**src/rtl/accel_in_wrapper.sv**
```systemverilog
// Input wrapper for the series accelerator: buffers operands in a FIFO and issues one job at a time.
// Latency: push to acc_start is 1 cycle; backpressure: in_ready drops only when the FIFO is full.

module accel_fifo #(
  parameter int W     = 16,
  parameter int DEPTH = 4
) (
  input  logic                         clk,
  input  logic                         rst,
  input  logic                         push_vld,
  input  logic [W-1:0]                 push_dat,
  input  logic                         pop_vld,
  output logic [W-1:0]                 pop_dat,
  output logic [$clog2(DEPTH+1)-1:0]   count,
  output logic                         full
);
  localparam int AW = (DEPTH > 1) ? $clog2(DEPTH) : 1;
  localparam int CW = $clog2(DEPTH+1);

  logic [W-1:0]  mem [DEPTH];
  logic [AW-1:0] wr_ptr;
  logic [AW-1:0] rd_ptr;

  // Full/empty come from the occupancy count, so equal pointers are never ambiguous.
  assign full    = (count == CW'(DEPTH));
  assign pop_dat = mem[rd_ptr];

  always_ff @(posedge clk) begin
    if (push_vld) mem[wr_ptr] <= push_dat;
  end

  always_ff @(posedge clk or negedge rst) begin
    if (!rst) begin
      wr_ptr <= '0;
      rd_ptr <= '0;
      count  <= '0;
    end else begin
      if (push_vld) wr_ptr <= wr_ptr + 1'b1;
      if (pop_vld)  rd_ptr <= rd_ptr + 1'b1;
      if (push_vld && !pop_vld)      count <= count + CW'(1);
      else if (!push_vld && pop_vld) count <= count - CW'(1);
    end
  end
endmodule

module accel_in_wrapper #(
  parameter int DATA_W = 16,
  parameter int DEPTH  = 4,
  parameter int CNT_W  = 8
) (
  input  logic                         clk,
  input  logic                         rst,
  input  logic                         in_valid,
  input  logic [DATA_W-1:0]            in_data,
  output logic                         in_ready,
  output logic [DATA_W-1:0]            acc_x,
  output logic                         acc_start,
  input  logic                         acc_done,
  output logic                         busy,
  output logic [$clog2(DEPTH+1)-1:0]   fifo_count,
  output logic [CNT_W-1:0]             jobs_done
);
  typedef enum logic [1:0] {S_IDLE, S_ISSUE, S_WAIT} state_t;

  state_t              state;
  logic                push_vld;
  logic                pop_vld;
  logic                full;
  logic [DATA_W-1:0]   pop_dat;

  // No full-bypass: a pop in the same cycle does not open the input.
  assign in_ready = !full;
  assign push_vld = in_valid && !full;
  assign pop_vld  = (state == S_IDLE) && (fifo_count != '0);

  accel_fifo #(.W(DATA_W), .DEPTH(DEPTH)) u_fifo (
    .clk      (clk),
    .rst      (rst),
    .push_vld (push_vld),
    .push_dat (in_data),
    .pop_vld  (pop_vld),
    .pop_dat  (pop_dat),
    .count    (fifo_count),
    .full     (full)
  );

  always_ff @(posedge clk or negedge rst) begin
    if (!rst) begin
      state     <= S_IDLE;
      acc_x     <= '0;
      acc_start <= 1'b0;
      busy      <= 1'b0;
      jobs_done <= '0;
    end else begin
      case (state)
        S_IDLE: begin
          if (pop_vld) begin
            acc_x     <= pop_dat;
            acc_start <= 1'b1;
            busy      <= 1'b1;
            state     <= S_ISSUE;
          end
        end
        S_ISSUE: begin
          acc_start <= 1'b0;
          state     <= S_WAIT;
        end
        S_WAIT: begin
          // Returning through IDLE gives the accelerator one cycle to settle before the next start.
          if (acc_done) begin
            jobs_done <= jobs_done + 1'b1;
            busy      <= 1'b0;
            state     <= S_IDLE;
          end
        end
        default: begin
          acc_start <= 1'b0;
          busy      <= 1'b0;
          state     <= S_IDLE;
        end
      endcase
    end
  end
endmodule

```
**config.mk**
```make
export PLATFORM = ihp-sg13g2
export DESIGN_NAME = accel_in_wrapper
export DESIGN_NICKNAME = d
export VERILOG_FILES = /design/src/rtl/accel_in_wrapper.sv
export SDC_FILE = /design/constraint.sdc
export NUM_CORES = 1
export LEC_CHECK = 0
export BUFFER_PORTS_ARGS = -buffer_cell sg13g2_buf_4
export CAP_MARGIN = 40
export CORE_MARGIN = 22
export CORE_UTILIZATION = 29
export CTS_BUF_LIST = sg13g2_buf_4 sg13g2_buf_8 sg13g2_buf_16
export DETAILED_ROUTE_END_ITERATION = 6
export PLACE_DENSITY = 0.46
export SYNTH_ARGS = -nofsm -noshare
export SYNTH_HDL_FRONTEND = slang
export SYNTH_SLANG_ARGS = --single-unit
```
**constraint.sdc**
```tcl
create_clock -name clk -period 1.2 [get_ports clk]
set_input_delay 0.24 -clock clk [delete_from_list [all_inputs] [get_ports clk]]
set_output_delay 0.24 -clock clk [all_outputs]
set_load 0.01 [all_outputs]
```
==> metrics.txt, run 1 <==
status=finished with violations; failing checks=max-fanout violations; Die Y=209.0 um; Pleak=1126 nW; flops & latches, synth=99; Core Util, Final=37.18%; Final Hold Viols=0; pin count of the biggest net entering global routing=17; core area=0.02676 mm2; I/O Buffers=between 40 and 50; most common cell after layout, fill and taps aside=dfrbpq_1; Max Root-Sink Buffers=2; required time of the worst setup path=1370 ps; clock skew=8.308 ps; starting density of the core=29.51%; max-slew violations=0; WP buf/inv=3; gr ovfl total=0; crit path cell chain=buf_1 > nor3_1 > nor2b_1 > buf_8 > buf_1 > mux2_1; Slowest cell on crit path=mux2_1; htree depth=4; post-synthesis sequential area ratio=approximately three fifths; Syn Area/Cell=28.82 um2; XOR/XNOR Fraction of Synth Area=2.206%; Fill cells=1627; largest family of logic cells by synthesized area=multiplexers; io pins=50; PwrDens=approximately 1400 mW/mm2; RSZ-0062 raised after global routing=false; synth top area cells=dfrbpq_1 (61%), mux2_1 (17%), mux4_1 (7.7%), buf_8 (2.1%), mux2_2 (1.5%); Clock Latency Late Sink=300 ps; Starting DRT DRC Count=about 120; critical path's most frequent cell=buf_1; Yosys top cell by area=dfrbpq_1; DIE AREA=0.04369 mm2; PnR worst setup slack=113.3 ps; GRT Total Usage=under 10%; compound-cell area share of the yosys netlist=1.332%; mux cell area share after synthesis=26.47%; DRT Pass-1 Iters=4; Final setup viols=0; Netlist Area Pre-Place=0.007896 mm2; routability cong.=0.5021; routed wire length=13250 um; Critical Path Fanout Max=8; Final Cycle Share=90.56%; crit-path max cell delay=approximately 190 ps; CTS sink count=99; first-pass GRT wire length=between 20000 and 25000 um; Post-Route Setup TNS=0 ps; Multi-input gate area=0.002716 mm2; Synth Instances=274; Detail Route Antenna Nets=0; average wire per standard cell=between 30 and 40 um; root cell of the clock tree=buf_8; max-fanout violation count=1; share of cells above drive strength 1=21.46%; fin area=0.009948 mm2; Reg clk slew, reported paths=30 ps; Via Count=2472; maxcap violations=0; Final #Nets=447; initial antenna violation count=0; YS warnings=1; post-DP HPWL=9937 um; n_diodes=0; Worst Tran Pin Value=261.0 ps; placed cell areas=0.009081 mm2; P&R area growth vs syn=25.99%; Hold WS=108.2 ps; critical path class=register to register; VDD IR max=0.01291 V; Via density=~5.6; cell row count=between 40 and 50; register area=0.004850 mm2; Synth top area share=61.42%; drt drc=0; CTS tree=built; most frequent cells in the layout=dfrbpq_1 (99), mux2_1 (75), tiehi (64); slew margin rel.=89.59%; fmax=920.2 MHz; pre-CTS WS=-15.80 ps; Hold/Removal Path Class=input pin to register; fin crit period=1087 ps; vias in the first global route=2813; family with the most delay on the worst path=buffers and inverters; CTS Buf Count=17; arrival time worst endpoint=about 1300 ps; synth unique cells=33; Startpoint Class=register; Well Taps=0; Die X=209.0 um; simple-gate portion of the synthesized area=4.389%; crit end category=register
## where the power goes
group          switching (mW)  total, mW  internal [mW]
logic                    1.37       3.99           2.62
clock network            1.00       3.03           2.03
registers               0.593       7.33           6.74
total                    2.97       14.3           11.4
## final cells by class
type | instances | area share [%]
clock buffers | 17 | 7.532
repair buffers | 87 | 10.87
multi-input cells | 155 | 27.30
inverters | 3 | 0.1641
tie cells | 64 | 4.669
clock inverters | 13 | 0.7113
flip-flops and latches | 99 | 48.75
## worst paths after layout
path | slack, ps | cells past startpoint | to | from
min in group asynchronous | 150 | 1 | acc_x[1] | rst
min | 110 | 2 | state[1] | acc_done
min reg2reg | 280 | 1 | jobs_done[7] | jobs_done[7]
max | 110 | 6 | acc_x[0] | u_fifo.count[1]
max reg2reg | 110 | 6 | acc_x[0] | u_fifo.count[1]
max in group asynchronous | 750 | 2 | acc_x[4] | rst
## cells in the mapped netlist
master,number
buf_8,7
nand2b_2,1
buf_2,1
and2_1,1
nor2_1,3
or2_1,2
xnor2_1,7
nor4_1,1
nand3b_1,3
buf_4,5
nor2b_1,2
buf_1,2
nand4_1,3
a21o_1,2
mux4_1,16
a221oi_1,1
nand2b_1,5
nor2b_2,1
dfrbpq_1,99
a21oi_1,1
tiehi,1
inv_1,3
o21ai_1,5
a22oi_1,1
and4_1,1
nand3_1,5
xor2_1,5
buf_16,1
mux2_2,6
nor2_2,1
nand2_1,5
mux2_1,75
nor3_1,2
## sequential cells by signal, summed over array words and instances (netlist names)
register       count
u_fifo.mem        64
acc_x             16
jobs_done          8
u_fifo.count       3
state              2
u_fifo.rd_ptr      2
u_fifo.wr_ptr      2
acc_start          1
busy               1
## through the flow
| step | power, mW | cells |
|---|---|---|
| 6_report | 14.35 | 438 |
| 5_1_grt | 15.07 | 438 |
| 4_1_cts | 14.55 | 437 |
| 3_5_place_dp | 11.44 | 404 |
| 3_3_place_gp | 11.39 | 404 |
| 2_1_floorplan | 10.19 | 337 |
## what timing repair did
item / in CTS / in global routing
cloned: 0 / 0
endpoints found under the setup margin: 28 / 28
setup buffers: 3 / 2
resized for setup: 0 / 1
hold buffers: 0 / 0
pin swaps: 2 / 1
## metal layers
layer	vias up	wire length [um]	GRT usage, %
Metal2	1117	6670	9.605
Metal4	0	17	0
Metal3	10	6565	7.707
Metal5	-	0	0
Metal1	1345	-	-
## cells by family (layout without fill, tap and decap cells)
logic type                after synthesis  count (layout)
and+or+nand+nor                        36              36
DFF                                    99              99
AOI/OAI and AO/OA                      10              10
other                                   1              64
buffers and inverters                  19             120
xor gates and xnor gates               12              12
muxes                                  97              97
(Power assumes the default switching activity.)
==> run 2, diff against run 1 <==
CTS_BUF_LIST = sg13g2_buf_8   (was sg13g2_buf_4 sg13g2_buf_8 sg13g2_buf_16)
==> run 2 against run 1 <==
Compared with the run above: the run still ends with max-fanout violations unresolved; sequential power about the same; utilization shrank 1.2 points; via count grew 0.44%; non-clock buffer count up 1; clock power is 37% lower; sequential cell count unchanged; worst hold slack improved by 68 ps; final area shrank 3.2%; setup slack lost 39 ps; total power is 7.8% lower; clock skew decreased by 4.0 ps; count of clock-buffer cells in the layout unchanged; critical path type unchanged.
==> metrics.txt, run 2 (same netlist as run 1, synthesis figures left out) <==
DRT Pass-1 Iters=4 (unchanged); Reg-to-Reg Start=u_fifo.count[2]; Slowest cell on crit path=and4_2; RSZ-0062 raised after global routing=false; P&R area growth vs syn=21.90%; Detail Route Antenna Nets=0 (unchanged); post-DP HPWL=9937 um (unchanged); VDD IR max=0.01097 V (-15%); gr ovfl total=0 (unchanged); placed cell areas=0.009081 mm2 (unchanged); most common cell after layout, fill and taps aside=dfrbpq_1; Final Cycle Share=93.85% (+3.3 points); I/O Buffers=49 (unchanged); non-filler instance count after layout=439 (+0.23%); net switching fraction of the power=21.12% (+0.43 points); failing checks=max-fanout violations; Pleak=1135 nW (+0.83%); Final Hold Viols=0 (unchanged); routability cong.=0.5021 (unchanged); cell row count=43 (unchanged); Critical Path Fanout Max=6 (-2); Well Taps=0 (unchanged); most frequent cells in the layout=dfrbpq_1 (99), mux2_1 (75), tiehi (64); core area=0.02676 mm2 (unchanged); status=finished with violations; family with the most delay on the worst path=simple AND/OR/NAND/NOR gates; drt drc=0 (unchanged); pin count of the biggest net entering global routing=17 (unchanged); PnR worst setup slack=73.82 ps (-39.46 ps); max-slew violations=0 (unchanged); crit path cell chain=nor2b_2 > nand2b_2 > buf_1 > and4_2 > buf_2 > mux2_2; DIE AREA=0.04369 mm2 (unchanged); PwrDens=1374 mW/mm2 (-4.7%); Die X=209.0 um (unchanged); Core Util, Final=35.97% (-1.2 points); Worst Tran Pin Value=253.5 ps (-7.513 ps); crit path to=u_fifo.mem[1][0]; arrival time worst endpoint=1240 ps (-20 ps); max-fanout violation count=1 (unchanged); Die Y=209.0 um (unchanged); maxcap violations=0 (unchanged); slew margin rel.=89.89% (+0.30 points); htree depth=4 (unchanged); root cell of the clock tree=buf_8; routed wire length=13260 um (about the same); required time of the worst setup path=1310 ps (-60 ps); Hold/Removal Path Class=input pin to register; Crit Reg-Reg Endpoint=u_fifo.mem[1][0]; Levels on crit path=6 (unchanged); fin crit period=1126 ps (+39.46 ps); Post-Route Setup TNS=0 ps (unchanged); initial antenna violation count=0 (unchanged); n_diodes=0 (unchanged); number of flip-flops in the largest register=64 (unchanged); reg2reg setup slack=70 ps (-40 ps); GRT Total Usage=4.263% (-0.022 points); fmax=888.0 MHz (-3.5%); average wire per standard cell=30.20 um (-0.20%); Via Count=2483 (+0.44%); Fill cells=1654 (+1.7%); Hold WS=176.6 ps (+68.45 ps); reg2reg path depth=6 (unchanged); Clock Latency Late Sink=230 ps (-70 ps); first-pass GRT wire length=20420 um (-0.45%); io pins=50 (unchanged); Starting DRT DRC Count=98 (-16%); Final Power=13.23 mW (-7.8%); crit-path max cell delay=230 ps (+40 ps); clock skew=4.306 ps (-4.002 ps); CTS Buf Count=17 (unchanged); Startpoint Class=register; fin area=0.009625 mm2 (-3.2%); Final setup viols=0 (unchanged); P_int=10.43 mW (-8.3%); CTS sink count=99 (unchanged); pre-CTS WS=-15.80 ps (unchanged); Via density=5.656 (+0.22%); critical path class=register to register; sequential fraction of design power=55.4% (+4.3 points); starting density of the core=29.51% (unchanged); vias in the first global route=2800 (-0.46%); P_sw=2.793 mW (-5.9%); Final #Nets=448 (+0.22%); Reg clk slew, reported paths=30 ps (about the same); CTS tree=built; Placed Cells=404 (unchanged); WP buf/inv=2 (-1); largest register by flop count=u_fifo.mem; Worst Setup SP=u_fifo.count[2]; top flop regs=u_fifo.mem x64, acc_x x16, jobs_done x8; share of cells above drive strength 1=21.64% (+0.18 points); crit end category=register; Max Root-Sink Buffers=2 (unchanged); Gate power share=30.3% (+2.5 points); Clk pwr share=14.4% (-6.7 points)
[run 2: cell count changes in the layout (fill, tap and decap cells not counted), sizes merged]
cell / previous run / this run
buf: 104 / 105
[run 2: timing repair]
item                       CTS  global route
setup endpoints to repair   28            49
resized for setup            0             5
gates cloned                 0             0
pin swaps                    2             1
setup buffers                1             4
hold buffers                 0             0
[run 2: power by group through the flow]
stage          Clock [mW]  Combinational (mW)  Sequential (mW)
3_5_place_dp            0                4.03             7.40
2_1_floorplan           0                2.91             7.28
4_1_cts              1.96                4.07             7.36
3_3_place_gp            0                4.01             7.39
5_1_grt              2.07                4.39             7.48
6_report             1.90                4.00             7.32
[run 2: worst min path at each step]
stage / slack [ps] / end / depth (start not counted) / startpoint
finish: 180 / state[1] / 2 / acc_done
detailed placement: 280 / jobs_done[7] / 1 / jobs_done[7]
global route: 140 / state[1] / 2 / acc_done
global placement: 280 / jobs_done[7] / 1 / jobs_done[7]
floorplan: 280 / u_fifo.wr_ptr[1] / 1 / u_fifo.wr_ptr[1]
CTS: 160 / state[1] / 2 / acc_done
[run 2: layout make-up]
type                       instances  area, um2  area share (%)
sequential                        99       4850           50.39
multi-input combinational        155       2718           28.24
timing repair buffer              88       1105           11.48
tie                               64      464.5           4.826
clock buffer                      17      401.0           4.166
clock inverter                    13      70.76          0.7352
inverter                           3      16.33          0.1697
[run 2: metal layers]
layer   up-vias  part of all wire, %  GRT usage [%]  wire length (um)
Metal1     1344                    -              -                 -
Metal2     1128                   50          9.585              6668
Metal3       11                   50          7.645              6565
Metal4        0                 0.17              0                23
Metal5        -                    0              0                 0
[run 2: worst reg2reg max path: stages (launching register included)]
cell	delay, ps
dfrbpq_1	170
nor2b_2	90
nand2b_2	60
buf_1	120
and4_2	230
buf_2	150
mux2_2	190
==> run 3, diff against run 2 <==
--- a/config.mk
+++ b/config.mk
@@ -12,2 +12,3 @@
 export CTS_BUF_LIST = sg13g2_buf_8
+export CTS_CLUSTER_SIZE = 6
 export DETAILED_ROUTE_END_ITERATION = 6
==> constraint.sdc (replaced) <==
create_clock -name clk -period 1.2 [get_ports clk]
set_input_delay 0.12 -clock clk [delete_from_list [all_inputs] [get_ports clk]]
set_output_delay 0.12 -clock clk [all_outputs]
set_load 0.01 [all_outputs]
==> run 3 against run 2 <==
Compared with the run above: the flow still finishes with violations (max-fanout violations); count of clock-buffer cells in the layout unchanged; sequential cell count unchanged; setup slack improved by 8.1 ps; first-iteration DRC count decreased by 2.0%; fmax increased by 0.72%; cell count increased by 0.68%; clock skew decreased by 1.0 ps; non-clock buffer count increased by 3; register-to-register slack about the same.
==> metrics.txt, run 3 (same netlist as run 1, synthesis figures left out) <==
status=finished with violations; failing checks=max-fanout violations; post-DP HPWL=9823 um (-1.2%); RSZ-0062 raised after global routing=false; P&R area growth vs syn=21.94% (about the same); share of cells above drive strength 1=20.59% (-1.1 points); Via Count=2451 (-1.3%); DIE AREA=0.04369 mm2 (unchanged); Final setup viols=0 (unchanged); Pleak=1135 nW (about the same); GRT Total Usage=4.254% (-0.0087 points); Die Y=209.0 um (unchanged); crit path cell chain=nor2b_2 > nand2b_2 > buf_2 > nand4_1 > buf_2 > mux2_1; Hold WS=49.89 ps (-126.7 ps); fin crit period=1118 ps (-8.053 ps); max-slew violations=0 (unchanged); Worst Tran Pin Value=278.8 ps (+25.23 ps); DRT Pass-1 Iters=4 (unchanged); Well Taps=0 (unchanged); routability cong.=0.5059 (+0.76%); Starting DRT DRC Count=96 (-2.0%); Hold/Removal Path Class=input pin to register; pin count of the biggest net entering global routing=17 (unchanged); slew margin rel.=88.88% (-1.0 points); crit end category=register; gr ovfl total=0 (unchanged); root cell of the clock tree=buf_8; required time of the worst setup path=1310 ps (about the same); Slowest cell on crit path=nand4_1; top flop regs=u_fifo.mem x64, acc_x x16, jobs_done x8; critical path class=register to register; maxcap violations=0 (unchanged); n_diodes=0 (unchanged); arrival time worst endpoint=1230 ps (about the same); WP buf/inv=2 (unchanged); core area=0.02676 mm2 (unchanged); register area=0.004850 mm2 (unchanged); max-fanout violation count=1 (unchanged); htree depth=4 (unchanged); Max Root-Sink Buffers=2 (unchanged); drt drc=0 (unchanged); io pins=50 (unchanged); Die X=209.0 um (unchanged); Final Cycle Share=93.18% (-0.67 points); starting density of the core=29.51% (unchanged); VDD IR max=0.007857 V (-28%); Detail Route Antenna Nets=0 (unchanged); I/O Buffers=49 (unchanged); CTS sink count=99 (unchanged); routed wire length=13190 um (-0.51%); first-pass GRT wire length=20300 um (-0.60%); Placed Cells=407 (+0.74%); fin area=0.009629 mm2 (about the same); most frequent cells in the layout=dfrbpq_1 (99), mux2_1 (75), tiehi (64); Via density=5.545 (-2.0%); Post-Route Setup TNS=0 ps (unchanged); Fill cells=1660 (+0.36%); clock skew=3.272 ps (-1.034 ps); Final Hold Viols=0 (unchanged); most common cell after layout, fill and taps aside=dfrbpq_1; Final Power=13.23 mW (about the same); Clock Latency Late Sink=230 ps (about the same); cell row count=43 (unchanged); average wire per standard cell=29.84 um (-1.2%); vias in the first global route=2767 (-1.2%); crit-path max cell delay=220 ps (about the same); non-filler instance count after layout=442 (+0.68%); PwrDens=1374 mW/mm2 (about the same); family with the most delay on the worst path=simple AND/OR/NAND/NOR gates; number of flip-flops in the largest register=64 (unchanged); CTS Buf Count=17 (unchanged); Reg clk slew, reported paths=30 ps (about the same); critical path's most frequent cell=buf_2; Final #Nets=451 (+0.67%); initial antenna violation count=0 (unchanged); placed cell areas=0.009108 mm2 (+0.30%); Multi-input gate area=0.002716 mm2 (about the same); largest register by flop count=u_fifo.mem; fmax=894.4 MHz (+0.72%); CTS tree=built; Critical Path Fanout Max=7 (+1); Startpoint Class=register
run 3: changes by cell type in the layout (fill, tap and decap cells not counted):
| cell | delta |
|---|---|
| buf_1 | +6 |
| buf_4 | -2 |
| and4_1 | +1 |
| and4_2 | -1 |
| buf_2 | -1 |
run 3: worst reg2reg max path, stage delays in order, from the launching register on:
cell and delay [ps]:
dfrbpq_1 180, nor2b_2 90, nand2b_2 30, buf_2 100, nand4_1 220, buf_2 220
mux2_1 170
run 3: metal layers:
layer   routed length (um)  up-vias  share of wire [%]  track usage (%)
Metal5                   0        -                  0                0
Metal4                   2        0              0.015                0
Metal3                6440        2                 49            7.552
Metal2                6745     1090                 51            9.665
Metal1                   -     1359                  -                -
run 3: path summary, 6_finish.rpt:
path                                 start               end  slack, ps  cells after the start
max                        u_fifo.count[2]  u_fifo.mem[0][5]         80                      6
min in group asynchronous              rst          acc_x[0]        110                      1
max in group asynchronous              rst          acc_x[4]        780                      2
min                               acc_done          state[1]         50                      2
max reg2reg                u_fifo.count[2]  u_fifo.mem[0][5]         80                      6
min reg2reg                   jobs_done[7]      jobs_done[7]        290                      1
run 3: what timing repair did:
item,in CTS,in global routing
setup buffers,5,0
resized for setup,1,0
hold buffers,0,0
endpoints found under the setup margin,34,0
run 3: layout make-up:
cell class                 instances  area share [%]
tie                               64           4.824
clock buffer                      17           4.164
inverter                           3          0.1696
timing repair buffer              91           11.53
clock inverter                    13          0.7349
sequential                        99           50.37
multi-input combinational        155           28.21
run 3: report_power, final:
part | internal, mW | total [mW] | switching, mW
registers | 6.73 | 7.32 | 0.589
clock network | 1.07 | 1.91 | 0.843
logic | 2.62 | 4.00 | 1.38
run 3: per-stage QoR:
stage | setup WS [ps] | utilization [%]
after floorplan | 157.0 | -
final | 81.88 | 35.98
after CTS | 59.95 | 35.98
after detailed placement | -76.83 | 34.04
after global routing | 0.4259 | 35.98
after global placement | -40.77 | 34.04
